## src/rtl/cpu_pkg.sv

```systemverilog
`default_nettype none
// +----------------------------------------------------------------------+
// | Package : cpu_pkg                                                    |
// | Shared types and constants for the 5-stage pipeline control logic.  |
// | Rev 1.0 : initial release                                            |
// +----------------------------------------------------------------------+
package cpu_pkg;

    typedef enum logic [1:0] {
        FWD_RF  = 2'b00,
        FWD_WB  = 2'b01,
        FWD_MEM = 2'b10
    } fwd_sel_t;

    localparam logic [4:0] XZR = 5'd31;

    // The EX-stage producer is younger than the MEM-stage one, so it wins.
    function automatic fwd_sel_t fwd_pick(input logic ex_hit, input logic mem_hit);
        fwd_sel_t sel;
        sel = FWD_RF;
        if (ex_hit) begin
            sel = FWD_MEM;
        end else if (mem_hit) begin
            sel = FWD_WB;
        end
        return sel;
    endfunction

endpackage
`default_nettype wire

```

## src/rtl/hazard_src_cmp.sv

```systemverilog
`default_nettype none
// +----------------------------------------------------------------------+
// | Module  : hazard_src_cmp                                             |
// | Compares one source register against one pipeline stage's writer.    |
// | Rev 1.0 : initial release                                            |
// +----------------------------------------------------------------------+
module hazard_src_cmp
    import cpu_pkg::*;
#(
    parameter int AW = 5
) (
    input  logic [AW-1:0] src,
    input  logic          use_src,
    input  logic          stg_valid,
    input  logic          stg_regw,
    input  logic [AW-1:0] stg_rd,
    output logic          match
);

    // XZR reads as zero and is never a real dependency.
    assign match = use_src & stg_valid & stg_regw
                 & (stg_rd == src) & (src != AW'(XZR));

endmodule
`default_nettype wire

```

## src/rtl/fwd_hazard_ctrl.sv

```systemverilog
`default_nettype none
// +----------------------------------------------------------------------+
// | Module  : fwd_hazard_ctrl                                            |
// | Forwarding-select and load-use stall control with EX/MEM shadow regs.|
// | Rev 1.0 : initial release                                            |
// +----------------------------------------------------------------------+
module fwd_hazard_ctrl
    import cpu_pkg::*;
#(
    parameter int AW   = 5,
    parameter int CNTW = 16
) (
    input  logic            clk,
    input  logic            reset,
    input  logic            id_valid,
    input  logic [AW-1:0]   id_rn,
    input  logic [AW-1:0]   id_rm,
    input  logic [AW-1:0]   id_rd,
    input  logic            id_reg2loc,
    input  logic            id_uses_a,
    input  logic            id_uses_b,
    input  logic            id_reg_write,
    input  logic            id_mem_read,
    input  logic            flush,
    output logic [AW-1:0]   rd_addr_b,
    output logic [1:0]      fwd_a,
    output logic [1:0]      fwd_b,
    output logic            stall,
    output logic [CNTW-1:0] stall_cnt
);

    logic            r_ex_valid;
    logic            r_ex_regw;
    logic            r_ex_memrd;
    logic [AW-1:0]   r_ex_rd;
    logic            r_mem_valid;
    logic            r_mem_regw;
    logic [AW-1:0]   r_mem_rd;
    fwd_sel_t        r_fwd_a;
    fwd_sel_t        r_fwd_b;
    logic [CNTW-1:0] r_stall_cnt;

    logic [AW-1:0]   w_rd_addr_b;
    logic [AW-1:0]   w_src     [2];
    logic [1:0]      w_use;
    logic [1:0]      w_stg_valid;
    logic [1:0]      w_stg_regw;
    logic [AW-1:0]   w_stg_rd  [2];
    logic [3:0]      w_match;
    logic            w_ex_hit_a;
    logic            w_mem_hit_a;
    logic            w_ex_hit_b;
    logic            w_mem_hit_b;
    logic            w_stall;
    logic            w_accept;

    assign w_rd_addr_b = id_reg2loc ? id_rd : id_rm;

    assign w_src[0]       = id_rn;
    assign w_src[1]       = w_rd_addr_b;
    assign w_use          = {id_uses_b, id_uses_a};
    assign w_stg_valid    = {r_mem_valid, r_ex_valid};
    assign w_stg_regw     = {r_mem_regw, r_ex_regw};
    assign w_stg_rd[0]    = r_ex_rd;
    assign w_stg_rd[1]    = r_mem_rd;

    // Match index = source*2 + stage, stage 0 = EX, stage 1 = MEM.
    generate
        for (genvar s = 0; s < 2; s++) begin : g_src
            for (genvar t = 0; t < 2; t++) begin : g_stg
                hazard_src_cmp #(
                    .AW (AW)
                ) u_cmp (
                    .src       (w_src[s]),
                    .use_src   (w_use[s]),
                    .stg_valid (w_stg_valid[t]),
                    .stg_regw  (w_stg_regw[t]),
                    .stg_rd    (w_stg_rd[t]),
                    .match     (w_match[s*2+t])
                );
            end
        end
    endgenerate

    assign w_ex_hit_a  = w_match[0];
    assign w_mem_hit_a = w_match[1];
    assign w_ex_hit_b  = w_match[2];
    assign w_mem_hit_b = w_match[3];

    // A load in EX cannot forward yet; hold ID one cycle until it reaches MEM.
    assign w_stall  = id_valid & ~flush & r_ex_valid & r_ex_memrd & r_ex_regw
                    & (w_ex_hit_a | w_ex_hit_b);
    assign w_accept = id_valid & ~flush & ~w_stall;

    always_ff @(posedge clk or negedge reset) begin
        if (!reset) begin
            r_ex_valid  <= 1'b0;
            r_ex_regw   <= 1'b0;
            r_ex_memrd  <= 1'b0;
            r_ex_rd     <= '0;
            r_mem_valid <= 1'b0;
            r_mem_regw  <= 1'b0;
            r_mem_rd    <= '0;
            r_fwd_a     <= FWD_RF;
            r_fwd_b     <= FWD_RF;
            r_stall_cnt <= '0;
        end else begin
            r_mem_valid <= r_ex_valid;
            r_mem_regw  <= r_ex_regw;
            r_mem_rd    <= r_ex_rd;
            r_ex_valid  <= w_accept;
            r_ex_regw   <= w_accept & id_reg_write;
            r_ex_memrd  <= w_accept & id_mem_read;
            r_ex_rd     <= id_rd;
            r_fwd_a     <= w_accept ? fwd_pick(w_ex_hit_a, w_mem_hit_a) : FWD_RF;
            r_fwd_b     <= w_accept ? fwd_pick(w_ex_hit_b, w_mem_hit_b) : FWD_RF;
            if (w_stall && (r_stall_cnt != '1)) begin
                r_stall_cnt <= r_stall_cnt + CNTW'(1);
            end
        end
    end

    assign rd_addr_b = w_rd_addr_b;
    assign fwd_a     = r_fwd_a;
    assign fwd_b     = r_fwd_b;
    assign stall     = w_stall;
    assign stall_cnt = r_stall_cnt;

endmodule
`default_nettype wire

```

## config.mk

```make
export PLATFORM = asap7
export DESIGN_NAME = fwd_hazard_ctrl
export DESIGN_NICKNAME = d
export VERILOG_FILES = /design/src/rtl/cpu_pkg.sv /design/src/rtl/hazard_src_cmp.sv /design/src/rtl/fwd_hazard_ctrl.sv
export SDC_FILE = /design/constraint.sdc
export NUM_CORES = 1
export LEC_CHECK = 0
export ABC_CLOCK_PERIOD_IN_PS = 280
export BUFFER_PORTS_ARGS = -buffer_cell BUFx2_ASAP7_75t_R
export CAP_MARGIN = 20
export CORE_ASPECT_RATIO = 2
export CORE_UTILIZATION = 40
export CORNER = BC
export CTS_CLUSTER_DIAMETER = 40
export CTS_CLUSTER_SIZE = 10
export DETAILED_ROUTE_END_ITERATION = 10
export PLACE_DENSITY = 0.63
export SETUP_SLACK_MARGIN = 5.0
export SLEW_MARGIN = 20
export SYNTH_ARGS = -nofsm -noshare
export SYNTH_HDL_FRONTEND = slang
export SYNTH_SLANG_ARGS = --single-unit
```

## constraint.sdc

```tcl
# times in ps, capacitances in fF
create_clock -name clk -period 280 [get_ports clk]
set_input_delay 14 -clock clk [delete_from_list [all_inputs] [get_ports clk]]
set_output_delay 14 -clock clk [all_outputs]
set_load 1 [all_outputs]
```

==> key figures, run 1 <==
Outcome
  – Status: finished, violations left
  – Failing checks: hold timing

Hold path
  – HP Class: primary input to async pin

Yosys
  – Synth top area cells: DFFASRHQNx1 46%, XNOR2x2 7.8%, OR4x1 5.7%, XOR2x2 5.6%, INVx1 5.2%
  – Yosys cell types: 26
  – Flops & latches, synth: 35
  – Synthesized instance count: 185
  – Yosys top cell area share: 0.4615
  – Leading area contributor after synthesis: DFFASRHQNx1
  – Post-Syn Area: 28.75 sq um
  – Synth warn: 1
  – Register area share after synthesis: 0.4615
  – Syn_area_per_cell: 0.1554 sq um

CTS
  – Post-CTS resize count: 0
  – Hold_buf cts: 24
  – CTS Sinks: 35
  – Worst-path clk slew: 16 ps
  – CTS tree: done
  – Post-CTS Setup Bufs: 0
  – CTS Buf Count: 5
  – Clock latency on the worst-skew pair: 41 ps
  – H-tree depth: 2
  – Clock root cell: BUFx4
  – Max clock buf depth: 2

Run
  – MaxCap Viol Count: 0

STA
  – Worst rel slew slack: 0.6370
  – Hold Vio Cnt, Final: 1
  – Worst-margin pin slew: 116.2 ps
  – Tcrit/Tclk final: 0.9334
  – Hold slack final: -0.1364 ps
  – Final Max Tran Viols: 0
  – Max Clock Skew: 1.982 ps
  – RSZ-0062 raised after global routing: false
  – Min Tclk post-route: 261.4 ps
  – Max Clk Rate: 3.826 GHz
  – Final setup fails: 0
  – Setup TNS: 0 ps

Global routing
  – Vias in the first global route: 1,970
  – Gr ovfl total: 0
  – Largest net degree at the start of global routing: 36
  – First-pass GRT wire length: 856 microns
  – GRT Total Usage: 0.06006

Place
  – RD Place Congestion: 0.4912
  – I/O Buffers: 49
  – HPWL Detailed: 397.1 microns
  – DP Area: 35.11 sq um
  – Placed insts: 346

Setup path
  – CP max stage cell: DFFASRHQNx1
  – Sequence of cells on the critical path: OR4x1 > OR2x2 > OR3x1 > OR5x1 > NOR2x1 > OR5x1 > XNOR2x2
  – FF-to-FF setup slack: 19 ps
  – Largest stage delay, worst path: 52 ps
  – Kind of end point of the critical path: flip-flop
  – CP max FO: 14
  – CP dominant cell by count: OR5x1
  – R2r startpoint: stall_cnt[0]
  – Critical path required time: 308 ps
  – Worst EP arrival: 289 ps
  – WS Path Type: flip-flop to flip-flop
  – R2R cell count: 7
  – CP Launch Type: flip-flop
  – FF-to-FF End: stall_cnt[8]

Route
  – Final wirelength: 515 microns
  – Initial DRC Count: 33
  – Drt via density: 5.132
  – Vias: 1,940
  – DR WL/cell: 1.362 microns
  – 1st-pass router iterations: 3
  – DRC errors left: 0
  – Routed Antenna Nets: 0

Floorplanning
  – Initial cell density of the core: 0.4074
  – IO Count: 50
  – Num rows: 44
  – Die area: 111.8 sq um
  – Die H: 13.99 microns
  – Core box area: 70.57 sq um
  – Die W: 7.994 microns

Power and ir drop
  – Net switching power: 0.09215 mW
  – LEAKAGE: 18.52 nW
  – Internal Pwr Total: 0.2380 mW
  – Sw Ratio: 0.2791
  – Clock share of power: 0.424
  – VDD IR max: 2.478 mV
  – Sequential Power Share: 0.394
  – Logic gate share of total power: 0.182
  – PwrDens: 8736 nW/um^2

Finish
  – Final net count: 313
  – Fin util: 0.5355
  – Layout cell share with drive strength beyond 1: 0.4207
  – Ant diodes: 0
  – Non-Filler Instances: 378
  – Synthesis-to-finish area growth: 31.44%
  – Final Instance Area: 37.79 sq um
-- metal layers --
metal / up-vias / track usage / wire length, microns / share of wire
M4: 22 / 0.02834 / 54 / 0.10
M7: - / 0 / 0 / 0
M2: 1035 / 0.1151 / 172 / 0.33
M1: 768 / - / - / -
M3: 115 / 0.1266 / 267 / 0.52
M5: 0 / 0.02332 / 20 / 0.039
M6: 0 / 0 / 0 / 0
-- worst max-delay path by stage --
stage                 start       endpoint  slack, ps  cells past startpoint
2_1_floorplan  stall_cnt[0]  stall_cnt[13]         22                      8
3_3_place_gp   stall_cnt[0]   stall_cnt[2]         27                      7
3_5_place_dp   stall_cnt[0]   stall_cnt[2]         23                      7
4_1_cts        stall_cnt[0]   stall_cnt[6]         20                      7
5_1_grt        stall_cnt[0]  stall_cnt[13]         12                      7
6_report       stall_cnt[0]   stall_cnt[8]         19                      7
-- registers in the layout, summed over array words and instances, names as in the netlist --
| name | cells |
|---|---|
| r_mem_valid | 1 |
| r_ex_regw | 1 |
| fwd_a | 2 |
| r_mem_rd | 5 |
| r_mem_regw | 1 |
| fwd_b | 2 |
| stall_cnt | 16 |
| r_ex_rd | 5 |
| r_ex_memrd | 1 |
| r_ex_valid | 1 |
-- metrics by stage --
stage | power [mW] | worst slack [ps]
global placement | 0.1858 | 27.06
detailed placement | 0.1866 | 22.79
CTS | 0.3340 | 19.65
global route | 0.3420 | 11.57
finish | 0.3301 | 18.64
floorplan | 0.1734 | 22.25
-- critical path: cells and delay by family (launching register included) --
kind / cells / cell delay, ps
flip-flops: 1 / 52
XOR/XNOR: 1 / 21
AND/OR/NAND/NOR: 6 / 174
-- synth_stat cells (all sizes together) --
cell and count:
AND2 11, AND4 2, AND5 5, AO21 6, BUF 11, DFFASRHQN 35, INV 34, NAND2 1
NOR2 7, NOR3 1, OA21 1, OA211 1, OAI21 2, OR2 2, OR3 7, OR4 16
OR5 10, TIEHI 1, XNOR2 22, XOR2 10
-- layout by cell type, fill, tap and decap left out --
master and count:
AND2x2 11, AND4x1 2, AND5x1 4, AND5x2 1, AO21x1 6, BUFx2 74, BUFx3 1, BUFx4 5
BUFx8 2, DFFASRHQNx1 35, INVx1 34, NAND2x1 1, NOR2x1 7, NOR3x1 1, OA211x2 1, OA21x2 1
OAI21x1 2, OR2x2 2, OR3x1 7, OR4x1 16, OR5x1 10, TIEHIx1 35, XNOR2x1 8, XNOR2x2 14
XOR2x2 10
-- cells by family (layout without fill, tap and decap cells) --
| family | after synthesis | in the layout | share of synthesized area |
|---|---|---|---|
| XOR/XNOR | 32 | 32 | 0.1826 |
| buffers and inverters | 45 | 116 | 0.09888 |
| AO/OA/AOI/OAI | 10 | 10 | 0.03398 |
| AND/OR/NAND/NOR | 62 | 62 | 0.2216 |
| other | 1 | 35 | 0.001521 |
| flip-flops | 35 | 35 | 0.4615 |
-- power by group through the flow --
stage / sequential [mW] / combinational (mW) / clock [mW]
finish: 0.130 / 0.0600 / 0.140
global route: 0.130 / 0.0630 / 0.149
CTS: 0.130 / 0.0601 / 0.144
detailed placement: 0.133 / 0.0532 / 0
global placement: 0.133 / 0.0525 / 0
floorplan: 0.133 / 0.0408 / 0
-- area by class of cell --
cell class,instances,area [sq um]
fill,393,32.78
timing repair buffer,74,5.409
inverter,34,1.487
clock buffer,8,0.9331
tap,88,2.566
sequential,35,13.27
multi-input combinational,104,12.60
tie,35,1.531
Note: power is estimated with default switching activity, not from simulation.
==> run 2: changes to the inputs <==
- ABC_AREA: default -> 1
- ABC_CLOCK_PERIOD_IN_PS: 280 -> 284
- PLACE_DENSITY: 0.63 -> 0.61
- clock period: 280 -> 284 ps (I/O delays scaled with it)
==> key figures, run 2 <==
Finish
  – Most frequent cells in the layout: 71 x BUFx2, 47 x NAND2x1, 45 x INVx1, 35 x DFFASRHQNx1, 35 x TIEHIx1
  – Fin util: 0.5097
  – Commonest non-fill, non-tap cell in the layout: BUFx2
  – Ant diodes: 0
  – Number of filler cells placed in the layout: 536
  – Layout cell share with drive strength beyond 1: 0.3392
  – Synthesis-to-finish area growth: 24.69%
  – Max reg flops: 16
  – Final net count: 418

Global routing
  – Gr ovfl total: 0
  – First-pass GRT wire length: 1215 microns
  – GRT Total Usage: 0.06808
  – Largest net degree at the start of global routing: 36
  – Vias in the first global route: 2,654

Yosys
  – Top_reg_cell synth: DFFASRHQNx1
  – Syn_area_per_cell: 0.1366 sq um
  – Synthesized instance count: 287
  – Synth top area cells: DFFASRHQNx1 34%, NAND2x1 10%, NAND3x1 7.4%, XOR2x2 7.4%, OAI21x1 7.1%
  – Most common cell in the netlist: NAND2x1
  – Leading area contributor after synthesis: DFFASRHQNx1
  – Register area share after synthesis: 0.3384
  – Synthesized-area fraction occupied by and/or/nand/nor cells: 0.3514
  – Yosys cell types: 33
  – Top cells by count, synth: 47 x NAND2x1, 45 x INVx1, 35 x DFFASRHQNx1
  – Synth warn: 1
  – Ys async rst share: 1.000
  – Post-synthesis compound-gate area fraction: 0.1324
  – Post-synthesis xor/xnor area fraction: 0.08591
  – Adder-Cell Fraction of Synth Area: 0
  – Largest family of logic cells by synthesized area: simple AND/OR/NAND/NOR gates
  – Yosys top cell area share: 0.3384
  – Post-Syn Area: 39.21 sq um
  – Flops & latches, synth: 35

Route
  – Initial DRC Count: 16
  – DR WL/cell: 1.507 microns
  – Drt via density: 5.179
  – Vias: 2,574
  – DRC errors left: 0
  – 1st-pass router iterations: 4
  – Final wirelength: 749 microns
  – Routed Antenna Nets: 0

CTS
  – Max clock buf depth: 2
  – Post-CTS resize count: 0
  – Post-CTS Setup Bufs: 0
  – Clock root cell: BUFx4
  – CTS Buf Count: 5
  – Hold_buf cts: 20
  – Worst-path clk slew: 17 ps
  – CTS Sinks: 35
  – H-tree depth: 2
  – CTS tree: done
  – Clock latency on the worst-skew pair: 42 ps

STA
  – Final setup fails: 0
  – Worst-margin pin slew: 118.1 ps
  – Min Tclk post-route: 258.7 ps
  – Worst rel slew slack: 0.6310
  – RSZ-0062 raised after global routing: false
  – Max Clk Rate: 3.865 GHz
  – Final Max Tran Viols: 0
  – Hold Vio Cnt, Final: 0
  – Tcrit/Tclk final: 0.9110
  – Setup TNS: 0 ps
  – Hold slack final: 0.5976 ps
  – Max Clock Skew: 2.574 ps

Hold path
  – HP Class: primary input to async pin

Power and ir drop
  – PwrDens: 7057 nW/um^2
  – Net switching power: 0.1153 mW
  – Power Total: 0.3450 mW
  – LEAKAGE: 25.52 nW
  – Logic gate share of total power: 0.230
  – Internal Pwr Total: 0.2297 mW
  – VDD IR max: 1.872 mV
  – Clock share of power: 0.404
  – Sequential Power Share: 0.366
  – Sw Ratio: 0.3342

Place
  – RD Place Congestion: 0.5203
  – HPWL Detailed: 630 microns
  – I/O Buffers: 49

Setup path
  – Worst EP arrival: 245 ps
  – Kind of end point of the critical path: primary output
  – CP Launch Type: flip-flop
  – CP max FO: 16
  – WS Path Type: flip-flop to primary output
  – Critical path required time: 270 ps

Floorplanning
  – Core box area: 95.92 sq um
  – Initial cell density of the core: 0.4087
  – Num rows: 51
  – Die W: 9 microns
  – Die area: 144.0 sq um
  – Die H: 16 microns
  – IO Count: 50

Run
  – MaxCap Viol Count: 0

Outcome
  – Status: finished, final reports clean
==> run 2: cell types whose count changed after synthesis, moves of 9 or more <==
cell     change
NOR2x1      +20
NAND2x1     +46
OR5x1        -9
NAND3x1     +18
AOI21x1     +12
INVx1       +11
XNOR2x2     -11
OAI21x1     +22
OR4x1       -14
NAND2x2     +10
==> run 2: metrics by stage <==
step | worst slack, ps | cell area, sq um | instances
finish | 25.27 | 48.89 | 497
detailed placement | 41.96 | 46.54 | 469
global route | 13.54 | 48.89 | 497
global placement | 44.76 | 46.54 | 469
floorplan | 50.71 | 40.69 | 321
CTS | 24.27 | 48.89 | 497
==> run 2: cell type report <==
cell class | instances | area, sq um | area share
Tap cell | 102 | 2.974 | 0.06084
Inverter | 51 | 2.391 | 0.04891
Multi-Input combinational cell | 193 | 22.34 | 0.4569
Sequential cell | 35 | 13.27 | 0.2714
Timing Repair Buffer | 73 | 5.497 | 0.1124
Clock buffer | 8 | 0.8894 | 0.01819
Tie cell | 35 | 1.531 | 0.03132
==> run 2: final timing paths <==
kind / from / endpoint / slack [ps] / cells past startpoint
min: reset / stall_cnt[13] / 0.6 / 2
max reg2reg: stall_cnt[3] / stall_cnt[4] / 43 / 9
min in group clk: id_valid / r_ex_valid / 1 / 3
min reg2reg: r_ex_valid / r_mem_valid / 37 / 1
max: r_ex_rd[4] / stall / 25 / 9
max in group asynchronous: reset / r_ex_regw / 257 / 2
==> run 2: power groups by stage <==
stage / Sequential [mW] / Combinational [mW] / Clock, mW
6_report: 0.126 / 0.0793 / 0.139
2_1_floorplan: 0.129 / 0.0553 / 0
3_3_place_gp: 0.130 / 0.0736 / 0
4_1_cts: 0.127 / 0.0799 / 0.142
3_5_place_dp: 0.130 / 0.0739 / 0
5_1_grt: 0.127 / 0.0837 / 0.146
==> run 2: worst max-delay path, stage by stage, from the launching register on <==
cell and delay (ps):
DFFASRHQNx1 59, INVx1 24, OAI21x1 13, NAND2x1 12
NAND2x1 8, NOR2x1 9, NAND2x1 13, AOI21x1 19
BUFx6f 25, BUFx2 18
==> run 2: layer usage <==
metal,vias to the layer above,part of all wire,GRT usage,wire length [microns]
M1,1066,-,-,-
M2,1403,0.28,0.1051,212
M3,78,0.61,0.1695,460
M4,27,0.064,0.02319,48
M5,0,0.036,0.02551,27
M6,0,0,0,0
M7,-,0,0,0
==> run 2: cell families (layout without fill, tap and decap cells) <==
group | Yosys count | in the layout
DFF | 35 | 35
other | 1 | 35
and+or+nand+nor | 128 | 128
xor gates and xnor gates | 21 | 21
buffers and inverters | 58 | 132
AOI/OAI and AO/OA | 44 | 44
==> run 3: changes to the inputs <==
==> constraint.sdc (replaced) <==
# times in ps, capacitances in fF
create_clock -name clk -period 284 [get_ports clk]
set_input_delay 28.4 -clock clk [delete_from_list [all_inputs] [get_ports clk]]
set_output_delay 28.4 -clock clk [all_outputs]
set_load 1 [all_outputs]
==> key figures, run 3 (synthesis results as in run 2) <==
CTS
  – H-tree depth: 2
  – Clock latency on the worst-skew pair: 41 ps
  – Post-CTS resize count: 0
  – Clock root cell: BUFx4
  – CTS Sinks: 35
  – CTS tree: done
  – Max clock buf depth: 2
  – CTS Buf Count: 5
  – Worst-path clk slew: 17 ps

Floorplanning
  – Core box area: 95.92 sq um
  – Die area: 144.0 sq um
  – Initial cell density of the core: 0.4087
  – IO Count: 50
  – Num rows: 51
  – Die H: 16 microns
  – Die W: 9 microns

Finish
  – Ant diodes: 0
  – Final Instance Area: 48.65 sq um
  – Fin util: 0.5072
  – Commonest non-fill, non-tap cell in the layout: BUFx2
  – Max reg flops: 16
  – Most frequent cells in the layout: 63 x BUFx2, 47 x NAND2x1, 45 x INVx1, 35 x DFFASRHQNx1, 35 x TIEHIx1
  – Synthesis-to-finish area growth: 24.10%
  – Layout cell share with drive strength beyond 1: 0.3325
  – Final net count: 414

Hold path
  – HP Class: primary input to async pin

Outcome
  – Status: finished, final reports clean

Place
  – RD Place Congestion: 0.5189
  – DP Area: 46.57 sq um
  – I/O Buffers: 49
  – HPWL Detailed: 668.7 microns

Run
  – MaxCap Viol Count: 0

Route
  – Vias: 2,581
  – Drt via density: 5.235
  – DR WL/cell: 1.629 microns
  – Routed Antenna Nets: 0
  – 1st-pass router iterations: 4
  – DRC errors left: 0
  – Initial DRC Count: 7
  – Final wirelength: 803 microns

Setup path
  – Largest stage delay, worst path: 52 ps
  – WS Path Type: flip-flop to primary output
  – Worst setup path start: r_ex_rd[2]
  – CP Launch Type: flip-flop
  – Critical path required time: 256 ps
  – CP max FO: 17
  – Sequence of cells on the critical path: INVx1 > AOI21x1 > NOR2x1 > NAND2x1 > NOR2x1 > NAND2x1 > AOI21x1 > BUFx6f > BUFx2
  – CP max stage cell: DFFASRHQNx1
  – Worst EP arrival: 239 ps
  – Kind of end point of the critical path: primary output
  – R2r startpoint: stall_cnt[0]

Power and ir drop
  – PwrDens: 7101 nW/um^2
  – VDD IR max: 2.467 mV
  – LEAKAGE: 25.34 nW
  – Power Total: 0.3455 mW

STA
  – Worst-margin pin slew: 117.4 ps
  – Max Clk Rate: 3.738 GHz
  – Setup TNS: 0 ps
  – Hold Vio Cnt, Final: 0
  – Tcrit/Tclk final: 0.9419
  – Final Max Tran Viols: 0
  – Max Clock Skew: 2.412 ps
  – Min Tclk post-route: 267.5 ps
  – Worst rel slew slack: 0.6330
  – Final setup fails: 0
  – RSZ-0062 raised after global routing: false

Global routing
  – Largest net degree at the start of global routing: 36
  – GRT Total Usage: 0.07349
  – First-pass GRT wire length: 1303 microns
  – Vias in the first global route: 2,743
  – Gr ovfl total: 0
[run 3: layout make-up]
cell class              count  area, sq um
inverters                  51        2.391
well taps                 102        2.974
flip-flops and latches     35        13.27
fillers                   562        47.27
clock buffers               8       0.8894
multi-input cells         193        22.34
tie cells                  35        1.531
repair buffers             69        5.263
[run 3: power breakdown]
group          internal (mW)  switching, mW  leakage (nW)
sequential             0.121        0.00455          3.74
clock                 0.0748         0.0642         0.696
combinational         0.0332         0.0472          20.9
[run 3: final timing paths]
kind                                 end  slack (ps)  cells after the start
max in group asynchronous     r_ex_memrd         255                      1
min in group clk               r_ex_regw          10                      3
min                        stall_cnt[13]           3                      1
min reg2reg                  r_mem_valid          41                      1
max reg2reg                 stall_cnt[4]          36                      9
max                                stall          16                      9
[run 3: layer usage]
| layer | share of wire | up-vias | wire (microns) | GRT usage |
|---|---|---|---|---|
| M1 | - | 1058 | - | - |
| M2 | 0.28 | 1424 | 225 | 0.1102 |
| M3 | 0.63 | 77 | 504 | 0.1893 |
| M4 | 0.056 | 22 | 45 | 0.02261 |
| M5 | 0.035 | 0 | 28 | 0.02466 |
| M6 | 0 | 0 | 0 | 0 |
| M7 | 0 | - | 0 | 0 |
[run 3: critical path: cells and delay by family (launching register included)]
kind	cells	cell delay, ps
and+or+nand+nor	4	50
AOI/OAI and AO/OA	2	27
buffers and inverters	3	65
DFF	1	52
[run 3: per-stage QoR]
stage / hold WS (ps) / instances / worst slack (ps)
after floorplan: 11.50 / 321 / 50.71
after global placement: 32.12 / 470 / 32.15
after detailed placement: 32.02 / 470 / 30.35
after CTS: 0.1829 / 489 / 12.18
after global routing: 7.171 / 493 / 4.953
final: 3.346 / 493 / 16.49
[run 3: timing repair]
item / in CTS / in global routing
endpoints found under the hold margin: 7 / 1
setup endpoints to repair: 0 / 1
setup buffers: 0 / 3
hold buffers: 11 / 1
